===== src/rtl/reg_file_wb_port.sv =====
`default_nettype none
// ============================================================================
// Module   : reg_file_wb_port
// Brief    : General-purpose register file fed by the write-back stage.
//            Two combinational read ports with optional same-cycle write
//            bypass. After reset a sequencer zeroes one entry per cycle and
//            init_done stays low until the whole array has been cleared.
// Revision : 1.0 - initial release
// ============================================================================
module reg_file_wb_port #(
    parameter int word_size = 32,
    parameter int reg_size  = 5,
    parameter bit BYPASS    = 1'b1
) (
    input  logic                 clk,
    input  logic                 rst_n,
    input  logic                 RegWrite,
    input  logic [reg_size-1:0]  WriteReg,
    input  logic [word_size-1:0] WriteData,
    input  logic [reg_size-1:0]  ReadReg1,
    input  logic [reg_size-1:0]  ReadReg2,
    output logic [word_size-1:0] ReadData1,
    output logic [word_size-1:0] ReadData2,
    output logic                 init_done
);

    localparam int DEPTH = 2 ** reg_size;

    // One extra pointer bit keeps the terminal count distinct from entry 0.
    localparam logic [reg_size:0] c_LAST_PTR = (reg_size + 1)'(DEPTH - 1);

    typedef enum logic [0:0] {
        CLEAR = 1'b0,
        READY = 1'b1
    } state_t;

    state_t                r_state;
    state_t                w_state_next;
    logic [reg_size:0]     r_clr_ptr;
    logic [reg_size:0]     w_clr_ptr_next;
    logic                  r_init_done;
    logic                  w_init_done_next;
    logic [word_size-1:0]  r_mem [DEPTH];

    // Read mux shared by both ports: gated by init_done, r0 hard-wired to
    // zero, optional forwarding of the write-back value on address match.
    function automatic logic [word_size-1:0] read_sel(
        input logic                 ready,
        input logic [reg_size-1:0]  raddr,
        input logic [word_size-1:0] arr_val,
        input logic                 we,
        input logic [reg_size-1:0]  waddr,
        input logic [word_size-1:0] wdata
    );
        logic [word_size-1:0] val;
        val = '0;
        if (ready && (raddr != '0)) begin
            if (BYPASS && we && (waddr == raddr)) begin
                val = wdata;
            end else begin
                val = arr_val;
            end
        end
        return val;
    endfunction

    // Sequencer state register; reset restarts the clear from entry 0.
    always_ff @(posedge clk) begin
        if (!rst_n) begin
            r_state     <= CLEAR;
            r_clr_ptr   <= '0;
            r_init_done <= 1'b0;
        end else begin
            r_state     <= w_state_next;
            r_clr_ptr   <= w_clr_ptr_next;
            r_init_done <= w_init_done_next;
        end
    end

    // Next-state logic: walk the pointer through the array, then park in READY.
    always_comb begin
        w_state_next     = r_state;
        w_clr_ptr_next   = r_clr_ptr;
        w_init_done_next = r_init_done;
        case (r_state)
            CLEAR: begin
                w_clr_ptr_next = r_clr_ptr + 1'b1;
                if (r_clr_ptr == c_LAST_PTR) begin
                    w_state_next     = READY;
                    w_init_done_next = 1'b1;
                end
            end
            READY: begin
                w_init_done_next = 1'b1;
            end
            default: begin
                w_state_next     = CLEAR;
                w_clr_ptr_next   = '0;
                w_init_done_next = 1'b0;
            end
        endcase
    end

    // Array update: clear writes while sequencing, WB writes once ready.
    // The reset edge itself leaves the contents alone.
    always_ff @(posedge clk) begin
        if (rst_n) begin
            if (r_state == CLEAR) begin
                r_mem[r_clr_ptr[reg_size-1:0]] <= '0;
            end else if (RegWrite && (WriteReg != '0)) begin
                r_mem[WriteReg] <= WriteData;
            end
        end
    end

    // Read port 1 (rs).
    always_comb begin
        ReadData1 = read_sel(r_init_done, ReadReg1, r_mem[ReadReg1],
                             RegWrite, WriteReg, WriteData);
    end

    // Read port 2 (rt).
    always_comb begin
        ReadData2 = read_sel(r_init_done, ReadReg2, r_mem[ReadReg2],
                             RegWrite, WriteReg, WriteData);
    end

    assign init_done = r_init_done;

endmodule
`default_nettype wire


===== config.mk =====
export PLATFORM = ihp-sg13g2
export DESIGN_NAME = reg_file_wb_port
export DESIGN_NICKNAME = d
export VERILOG_FILES = /design/src/rtl/reg_file_wb_port.sv
export SDC_FILE = /design/constraint.sdc
export NUM_CORES = 1
export LEC_CHECK = 0
export BUFFER_PORTS_ARGS = -buffer_cell sg13g2_buf_4
export CAP_MARGIN = 5
export CORE_MARGIN = 25
export CORE_UTILIZATION = 63
export DETAILED_ROUTE_END_ITERATION = 10
export MAX_ROUTING_LAYER = Metal4
export PLACE_DENSITY = 0.88
export SYNTH_ARGS = -nofsm -noshare
export SYNTH_HDL_FRONTEND = slang
export SYNTH_SLANG_ARGS = --single-unit

===== constraint.sdc =====
create_clock -name clk -period 2 [get_ports clk]
set_input_delay 0.2 -clock clk [delete_from_list [all_inputs] [get_ports clk]]
set_output_delay 0.2 -clock clk [all_outputs]
set_load 0.02 [all_outputs]

==> flow_metrics.py, run 1 <==
metrics = {
    "outcome": {
        "status": "finished, violations left",
        "violations": "max-fanout violations, negative setup slack",
    },
    "clock_network": {
        "cts.sinks": 1032,
        "path_clk_slew_ps": 30,
        "cts-buffers-inserted": 178,
        "clockBufferDepth": 4,
        "clock_latency_ps": 410,
        "root_buffer": "buf_16",
        "cts_tree": "built",
        "htree_levels": 5,
    },
    "drt": {
        "avgViaCountPerCell": 7.38,
        "wirelength_um": 265000,
        "dr.pass1.iters": 7,
        "drt_iter0_drc": 3906,
        "postRouteAntennaNets": 0,
        "post-route-drc-count": 0,
        "vias": 42363,
        "wl_per_cell_um": 46.1,
    },
    "critical_path": {
        "critPathCaptureType": "output port",
        "cp.required_ps": 1800,
        "crit_arrival_ps": 1900,
        "cp_max_fo": 8,
        "path_class": "in -> out",
        "start_kind": "input port",
    },
    "floorplanning": {
        "io_pins": 115,
        "die_area_sq_um": 213000,
        "tap_cells": 0,
        "fp-row-count": 108,
        "dieWidth_um": 461,
        "initial_core_util_pct": 63.6,
        "chipHeight_um": 461,
        "core_area_sq_um": 168000,
    },
    "synthesis": {
        "ys_seq_elements": 1032,
        "synth_most_common_cell": "mux2_1",
        "synthFlopType": "dfrbpq_1",
        "synth_top_area_share_pct": 47.4,
        "syn_area_sq_um": 107000,
        "synth.top_cells.by_area": "dfrbpq_1, mux2_1, mux4_1",
        "synthCells": 4114,
        "syn_avg_cell_area_sq_um": 25.9,
        "yosysWarnings": 1,
        "ys_seq_area_share_pct": 47.4,
        "synth.largest_area_cell": "dfrbpq_1",
        "yosys-top-cells-count": "mux2_1, dfrbpq_1, mux4_1",
        "ys_types": 36,
    },
    "timing": {
        "period_share_pct": 105,
        "hold_viol_final": 0,
        "relSlewSlack_pct": 79.2,
        "post-route-min-period_ps": 2100,
        "tns_ps": -95.8,
        "setup_viol_count_final": 1,
        "maxSlewViolCount": 0,
        "fin_ws_ps": -95.8,
        "fmax_mhz": 477,
        "skew_ps": 8.99,
        "drv_fanout": 1,
        "tightest_slew_ps": 522,
        "grt_setup_unrepaired": "true",
    },
    "global_routing": {
        "grtUsagemetal2_pct": 36.9,
        "grt_pass1_wl_um": 371000,
        "grt.busiest_layer": "Metal2",
        "use_metal4_pct": 2.20,
        "antenna_found_initial": 1,
        "grt_usage_pct": 21.0,
        "grt_pass1_vias": 41796,
        "grt_overflow": 0,
        "grt_max_degree": 17,
        "use_metal3_pct": 23.5,
    },
    "cells_and_area": {
        "antenna_cells": 0,
        "fin_nets": 5792,
        "fillers": 5640,
        "final_area_sq_um": 126000,
        "seq_area_sq_um": 50600,
        "area_growth_pct": 18.4,
        "multi_input_area_sq_um": 48800,
        "drive_gt1_share_pct": 15.3,
    },
    "placed_design": {
        "hpwl_um": 185000,
        "gp_congestion": 0.671,
        "placed_cell_area_sq_um": 117000,
        "portBuffers": 114,
    },
    "pwr": {
        "p_leak_uw": 3.73,
        "powerDensity_nw_per_um2": 402,
        "peakVddDrop_v": 0.00883,
    },
    "flow_run": {
        "cap_violations": 0,
    },
    "worst_hold_path": {
        "hold_path.class": "in -> reg",
    },
}
-- layer usage --
metal / part of all wire, % / wire length (um)
Metal2: 48 / 127000
Metal3: 42 / 112000
Metal4: 9.9 / 26200
Metal5: 0 / 0
-- worst max-delay path, stage by stage --
cell and delay (ps):
buf_4 100, buf_2 130, nand2b_2 140, buf_8 130
nor2_1 60, nor4_2 190, buf_2 130, a221oi_1 140
a221oi_1 420, buf_4 240
-- layout by cell type, fill, tap and decap left out, types with 5 or more instances in the layout --
cell type	netlist	layout
dfrbpq_1	1032	1023
a22oi_1	7	7
o21ai_1	80	80
a21oi_1	39	39
nor2b_1	39	35
mux4_1	483	483
dfrbpq_2	0	9
buf_1	123	350
nand2_1	42	42
tiehi	1	1032
nand3_1	6	6
nor3_2	7	22
buf_8	74	148
nor2_1	285	284
a221oi_1	12	12
nand2b_1	36	35
nor4_1	63	47
buf_2	208	201
buf_4	54	223
and2_1	72	72
xnor2_1	15	15
inv_1	18	18
nand4_1	5	5
mux2_2	50	50
buf_16	49	181
mux2_1	1185	1185
nor4_2	14	30
nor3_1	95	80
-- final timing paths --
check	from	endpoint	slack (ps)	cells past startpoint
max	ReadReg2[1]	ReadData2[21]	-100	10
max reg2reg	r_state	r_mem[16][0]	100	7
min reg2reg	r_mem[0][22]	r_mem[0][22]	280	1
min	WriteData[13]	r_mem[29][13]	170	3
-- layout make-up --
| cell class | count | share of cell area, % |
|---|---|---|
| tie | 1032 | 5.93 |
| clock buffer | 179 | 6.43 |
| inverter | 19 | 0.0833 |
| multi-input combinational | 2554 | 38.6 |
| timing repair buffer | 925 | 8.87 |
| sequential | 1032 | 40.1 |
-- registers in the layout, summed over array words and instances, names as in the netlist --
| signal | flops |
|---|---|
| r_state | 1 |
| init_done | 1 |
| r_clr_ptr | 6 |
| r_mem | 1024 |
-- cells by family (layout without fill, tap and decap cells) --
family | Yosys count | after routing | share of synthesized area [%]
buffers and inverters | 527 | 1123 | 7.16
flip-flops | 1032 | 1032 | 47.4
other | 1 | 1032 | 0.00680
AO/OA/AOI/OAI | 144 | 144 | 1.32
multiplexers | 1718 | 1718 | 38.3
XOR/XNOR | 15 | 15 | 0.204
AND/OR/NAND/NOR | 677 | 677 | 5.56
-- report_power, final --
group	total (uW)	switching, uW	internal [uW]
registers	28000	24.9	28000
clock network	19700	6640	13000
logic	3000	1410	1580
-- repair_timing --
| action | CTS | global route |
|---|---|---|
| setup buffers | 3 | 10 |
| hold buffers | 1 | 0 |
| pin swaps | 4 | 9 |
| setup endpoints to repair | 31 | 179 |
| hold endpoints to repair | 2 | 0 |
| gates resized for setup | 30 | 68 |
-- metrics by stage --
| step | utilization [%] | hold slack, ps | total power, uW | cells | setup WS (ps) |
|---|---|---|---|---|---|
| 6_report | 75.3 | 168 | 50700 | 5741 | -95.8 |
| 3_5_place_dp | 70.0 | 278 | 31100 | 5548 | -197 |
| 2_1_floorplan | - | 264 | 30400 | 5145 | 445 |
| 5_1_grt | 75.3 | 95.3 | 51400 | 5741 | -117 |
| 3_3_place_gp | 70.0 | 274 | 31000 | 5548 | -203 |
| 4_1_cts | 75.0 | 67.6 | 50400 | 5731 | -90.8 |
(Power assumes the default switching activity.)
==> run 2, diff against run 1 <==
Settings changed: PLACE_DENSITY 0.88 to default, PLACE_DENSITY_LB_ADDON from default to 0.3.
==> run 2 against run 1 <==
The run ends with max-fanout violations unresolved. First-iteration DRC count is 20% lower. Die area stayed put. Design area is 0.44% higher. Highest routed layer unchanged. Critical endpoint is now ReadData2[0]. Sequential cell count stayed put. Largest cell class unchanged. Wire length is 5.1% lower. Sequential power hardly changed. Total power is 0.19% lower. Final cell count is 0.44% higher. Combinational power hardly changed. Worst setup slack better by 130 ps.
==> flow_metrics.py, run 2 (synthesis gave the netlist of run 1 again) <==
metrics = {
    "cells_and_area": {
        "utilization_pct": 75.6,
        "area_growth_pct": 18.9,
        "largest_reg_flops": 1024,
        "drive_gt1_share_pct": 15.5,
        "finalNonFillerCells": 5766,
        "final_cell_mix": "mux2_1, tiehi, dfrbpq_1",
        "biggestRegsByFlops": "r_mem: 1024 flops, r_clr_ptr: 6 flops",
        "final_common_cell": "mux2_1",
        "max_flop_register": "r_mem",
        "fin_nets": 5817,
        "antenna_cells": 0,
    },
    "timing": {
        "tns_ps": 0,
        "post-route-min-period_ps": 1970,
        "hold-worst-slack_ps": 156,
        "fmax_mhz": 508,
        "grt_setup_unrepaired": "true",
        "period_share_pct": 98.4,
        "tightest_slew_ps": 583,
        "maxSlewViolCount": 0,
        "hold_viol_final": 0,
        "relSlewSlack_pct": 76.8,
        "setup_viol_count_final": 0,
        "drv_fanout": 1,
        "skew_ps": 9.56,
    },
    "placed_design": {
        "gp_congestion": 0.633,
        "dpl.cell_count": 5574,
        "hpwl_um": 187000,
        "portBuffers": 114,
    },
    "critical_path": {
        "critPathCapture": "ReadData2[0]",
        "reg2reg_depth": 7,
        "cp_max_fo": 8,
        "crit_arrival_ps": 1770,
        "path_class": "in -> out",
        "start_kind": "input port",
        "r2r-end": "r_mem[25][29]",
        "critPathCaptureType": "output port",
        "cp.required_ps": 1800,
        "reg2reg_slack_ps": 110,
        "r2r-start": "r_state",
        "startpoint": "ReadReg2[3]",
    },
    "floorplanning": {
        "initial_core_util_pct": 63.6,
        "chipHeight_um": 461,
        "io_pins": 115,
        "tap_cells": 0,
        "fp-row-count": 108,
        "core_area_sq_um": 168000,
        "die_area_sq_um": 213000,
        "dieWidth_um": 461,
    },
    "outcome": {
        "status": "finished, violations left",
        "violations": "max-fanout violations",
    },
    "drt": {
        "wirelength_um": 251000,
        "dr.pass1.iters": 5,
        "route.metal3.wl_um": 112000,
        "vias": 39844,
        "drt_iter0_drc": 3109,
        "avgViaCountPerCell": 6.91,
        "post-route-drc-count": 0,
        "wl_metal2_um": 125000,
        "wl_per_cell_um": 43.6,
        "postRouteAntennaNets": 0,
        "routed-wl-metal4_um": 14000,
    },
    "flow_run": {
        "cap_violations": 0,
    },
    "clock_network": {
        "cts_tree": "built",
        "path_clk_slew_ps": 20,
        "htree_levels": 5,
        "cts.sinks": 1032,
        "clock_latency_ps": 410,
        "cts-buffers-inserted": 178,
        "root_buffer": "buf_16",
        "clockBufferDepth": 4,
    },
    "global_routing": {
        "grt_usage_pct": 20.4,
        "grt_overflow": 0,
        "antenna_found_initial": 1,
        "grt_pass1_wl_um": 359000,
        "grt_max_degree": 17,
        "grt_pass1_vias": 41146,
    },
    "pwr": {
        "pwr-share-clk_pct": 38.7,
        "p_seq_share_pct": 55.4,
        "internal-power_uw": 42700,
        "peakVddDrop_v": 0.00771,
        "p_sw_uw": 7950,
        "combPwrFrac_pct": 5.9,
        "p_sw_share_pct": 15.7,
        "powerDensity_nw_per_um2": 399,
        "p_leak_uw": 3.61,
    },
    "worst_hold_path": {
        "hold_path.class": "in -> reg",
    },
}
-- run 2: cell count changes in the layout (fill, tap and decap cells not counted), moves of 2 or more --
cell     before  now
buf_1       350  355
buf_16      181  183
buf_4       223  219
buf_8       148  171
nor2b_1      35   39
nor2b_2       4    0
nor4_1       47   50
nor4_2       30   27
-- run 2: critical path: stages --
cell and delay (ps):
buf_4 110, buf_4 170, inv_1 130, buf_8 130, buf_4 140, mux4_1 250
inv_1 40, a221oi_1 350, buf_4 220
-- run 2: power groups by stage --
stage | clock network (uW) | logic, uW | registers, uW
global placement | 0 | 2840 | 28300
floorplan | 0 | 2120 | 28300
finish | 19600 | 2980 | 28000
global route | 20300 | 3100 | 28000
detailed placement | 0 | 2850 | 28300
CTS | 19500 | 2880 | 28000
-- run 2: through the flow --
| stage | worst slack (ps) | instance area, sq um | power (uW) |
|---|---|---|---|
| 3_5_place_dp | -260 | 118000 | 31100 |
| 5_1_grt | -48.4 | 127000 | 51400 |
| 4_1_cts | 0.298 | 126000 | 50400 |
| 3_3_place_gp | -168 | 118000 | 31100 |
| 2_1_floorplan | 445 | 114000 | 30400 |
| 6_report | 31.1 | 127000 | 50600 |
-- run 2: final cells by class --
type / count / area [sq um]
Clock buffer: 179 / 8120
Fill cell: 6100 / 40900
Inverter: 19 / 105
Multi-Input combinational cell: 2554 / 48700
Sequential cell: 1032 / 50600
Tie cell: 1032 / 7490
Timing Repair Buffer: 950 / 11800
-- run 2: what timing repair did --
action                     in CTS  in global routing
setup endpoints to repair      31                 70
hold buffers                    1                  0
resized for setup              26                 60
setup buffers                   1                 11
hold endpoints to repair        5                  0
pin swaps                       4                  8
-- run 2: worst min-delay path by stage --
stage                     slack (ps)      endpoint         start  cells after the start
after floorplan                  260   r_mem[0][0]   r_mem[0][0]                      1
after global placement           270  r_mem[0][23]  r_mem[0][23]                      1
after detailed placement         280  r_mem[0][20]  r_mem[0][20]                      1
after CTS                         70   r_mem[4][0]  WriteData[0]                      3
after global routing              70   r_mem[1][0]  WriteData[0]                      3
final                            160  r_mem[21][8]  WriteData[8]                      3
-- run 2: metal layers --
layer	vias to the layer above	global-route usage, %	part of all wire, %
Metal5	-	-	0
Metal4	0	1.16	5.6
Metal3	1562	23.9	44
Metal2	19299	35.3	50
Metal1	18983	-	-
==> run 3, diff against run 2 <==
Settings changed: REMOVE_ABC_BUFFERS from default to 1.
==> run 3 against run 2 <==
The flow still finishes with violations (max-fanout violations). Sequential power about the same. Global-route usage decreased by 0.76 points. Die area unchanged. Maximum frequency decreased by 1.2%. Worst setup slack got worse by 24 ps. Design area decreased by 0.61%. Critical path type is now in -> reg. Largest cell class unchanged.
==> flow_metrics.py, run 3 (synthesis gave the netlist of run 1 again) <==
metrics = {
    "placed_design": {
        "hpwl_um": 180000,
        "pre_cts_slack_ps": -189,
        "gp_congestion": 0.617,
        "portBuffers": 114,
    },
    "critical_path": {
        "crit_slowest_cell": "dlygate4sd3_1",
        "cpPeakStageDelay_ps": 400,
        "cp.required_ps": 2280,
        "crit_arrival_ps": 2280,
        "r2r-end": "r_mem[30][7]",
        "path_class": "in -> reg",
        "worstPathCellList": "dlygate4sd3_1, buf_4, and3_1, buf_1, o21ai_1, buf_1, a22oi_1, buf_2, nor4_2, buf_8, buf_4, mux2_1",
        "cp_max_fo": 8,
        "cp_top_family": "buffers and inverters",
        "reg2reg_slack_ps": 100,
        "startpoint": "rst_n",
        "reg2reg_depth": 10,
        "critPathCapture": "r_mem[30][7]",
        "critPathCaptureType": "flop",
        "r2r-start": "r_state",
        "critical_path_buf_inv_count": 7,
        "start_kind": "input port",
        "path_depth": 12,
    },
    "drt": {
        "vias": 39283,
        "post-route-drc-count": 0,
        "wirelength_um": 243000,
        "avgViaCountPerCell": 6.88,
        "drt_iter0_drc": 2849,
        "wl_per_cell_um": 42.5,
        "postRouteAntennaNets": 0,
        "dr.pass1.iters": 7,
    },
    "cells_and_area": {
        "fillers": 6175,
        "max_flop_register": "r_mem",
        "drive_gt1_share_pct": 15.2,
        "final_cell_mix": "mux2_1, dfrbpq_1, tiehi",
        "area_growth_pct": 18.2,
        "fin_nets": 5761,
        "multi_input_area_sq_um": 48700,
        "final_common_cell": "mux2_1",
        "biggestRegsByFlops": "r_mem: 1024 flops, r_clr_ptr: 6 flops",
        "largest_reg_flops": 1024,
        "seq_area_sq_um": 50600,
    },
    "clock_network": {
        "path_clk_slew_ps": 20,
        "cts-buffers-inserted": 178,
        "cts_tree": "built",
        "root_buffer": "buf_16",
        "clockBufferDepth": 4,
        "clock_latency_ps": 420,
        "htree_levels": 5,
        "cts.sinks": 1032,
    },
    "global_routing": {
        "grt_max_degree": 17,
        "grt_pass1_wl_um": 348000,
        "grt_overflow": 0,
        "grt_usage_pct": 19.7,
        "grtUsagemetal2_pct": 34.6,
        "grt_pass1_vias": 40431,
        "use_metal4_pct": 0.651,
        "use_metal3_pct": 22.9,
        "antenna_found_initial": 0,
        "grt.busiest_layer": "Metal2",
    },
    "worst_hold_path": {
        "holdPathStages": 3,
        "hold_path.class": "in -> reg",
    },
    "outcome": {
        "violations": "max-fanout violations",
        "status": "finished, violations left",
    },
    "flow_run": {
        "cap_violations": 0,
    },
    "pwr": {
        "p_leak_uw": 3.63,
        "peakVddDrop_v": 0.0102,
        "powerDensity_nw_per_um2": 402,
    },
    "timing": {
        "drv_fanout": 2,
        "skew_ps": 12.4,
        "period_share_pct": 99.6,
        "setup_viol_count_final": 0,
        "relSlewSlack_pct": 79.9,
        "hold_viol_final": 0,
        "tightest_slew_ps": 504,
        "fmax_mhz": 502,
        "fin_ws_ps": 7.33,
        "post-route-min-period_ps": 1990,
        "maxSlewViolCount": 0,
        "tns_ps": 0,
    },
    "floorplanning": {
        "io_pins": 115,
        "fp-row-count": 108,
        "chipHeight_um": 461,
        "tap_cells": 0,
        "dieWidth_um": 461,
        "die_area_sq_um": 213000,
        "initial_core_util_pct": 63.6,
        "core_area_sq_um": 168000,
    },
}
## run 3: cell count changes in the layout (fill, tap and decap cells not counted), moves of 2 or more
| cell | change |
|---|---|
| nor4_1 | +4 |
| nor3_2 | +9 |
| nor3_1 | -9 |
| nor2_1 | +2 |
| nor2_2 | -2 |
| buf_4 | +20 |
| buf_1 | -36 |
| buf_8 | -31 |
| buf_2 | -9 |
| nor4_2 | -4 |
| dfrbpq_1 | +8 |
| dfrbpq_2 | -8 |
## run 3: power by group
| part | switching, uW | total [uW] | internal [uW] |
|---|---|---|---|
| logic | 1350 | 2960 | 1610 |
| clock network | 6590 | 19600 | 13000 |
| registers | 23.0 | 28000 | 28000 |
## run 3: per-stage QoR
stage	std cells	cell area, sq um	hold WS [ps]	total power, uW	utilization (%)
6_report	5711	126000	152	50600	75.1
3_3_place_gp	5522	117000	274	31100	69.9
5_1_grt	5710	126000	71.2	51400	75.1
3_5_place_dp	5523	117000	277	31100	69.9
2_1_floorplan	4637	107000	264	29800	-
4_1_cts	5707	126000	54.6	50400	74.9
## run 3: what timing repair did
action | 4_1_cts | 5_1_grt
pin swaps | 1 | 4
setup endpoints to repair | 47 | 293
endpoints found under the hold margin | 1 | 0
setup buffers | 4 | 3
gates resized for setup | 20 | 70
hold buffers | 1 | 0
## run 3: worst min-delay path by stage
stage / from / to / slack [ps]
5_1_grt: WriteData[23] / r_mem[23][23] / 70
2_1_floorplan: r_mem[0][0] / r_mem[0][0] / 260
3_3_place_gp: r_mem[0][6] / r_mem[0][6] / 270
3_5_place_dp: r_mem[0][21] / r_mem[0][21] / 280
6_report: WriteData[23] / r_mem[23][23] / 150
4_1_cts: WriteData[23] / r_mem[23][23] / 50
## run 3: layer usage
metal   wire length [um]  vias up
Metal4             11200        0
Metal3            109000     1433
Metal2            123000    19000
Metal1                 -    18850
Metal5                 0        -
## run 3: cell type report
| type | count | area share (%) |
|---|---|---|
| Tie cell | 1032 | 5.94 |
| Clock buffer | 179 | 6.44 |
| Antenna cell | 1 | 0.00432 |
| Timing Repair Buffer | 894 | 8.74 |
| Multi-Input combinational cell | 2554 | 38.7 |
| Sequential cell | 1032 | 40.1 |
| Inverter | 19 | 0.0835 |
## run 3: tightest hold or removal path, cell delays in order
cell and delay, ps:
buf_4 60, and2_1 120, mux2_1 130
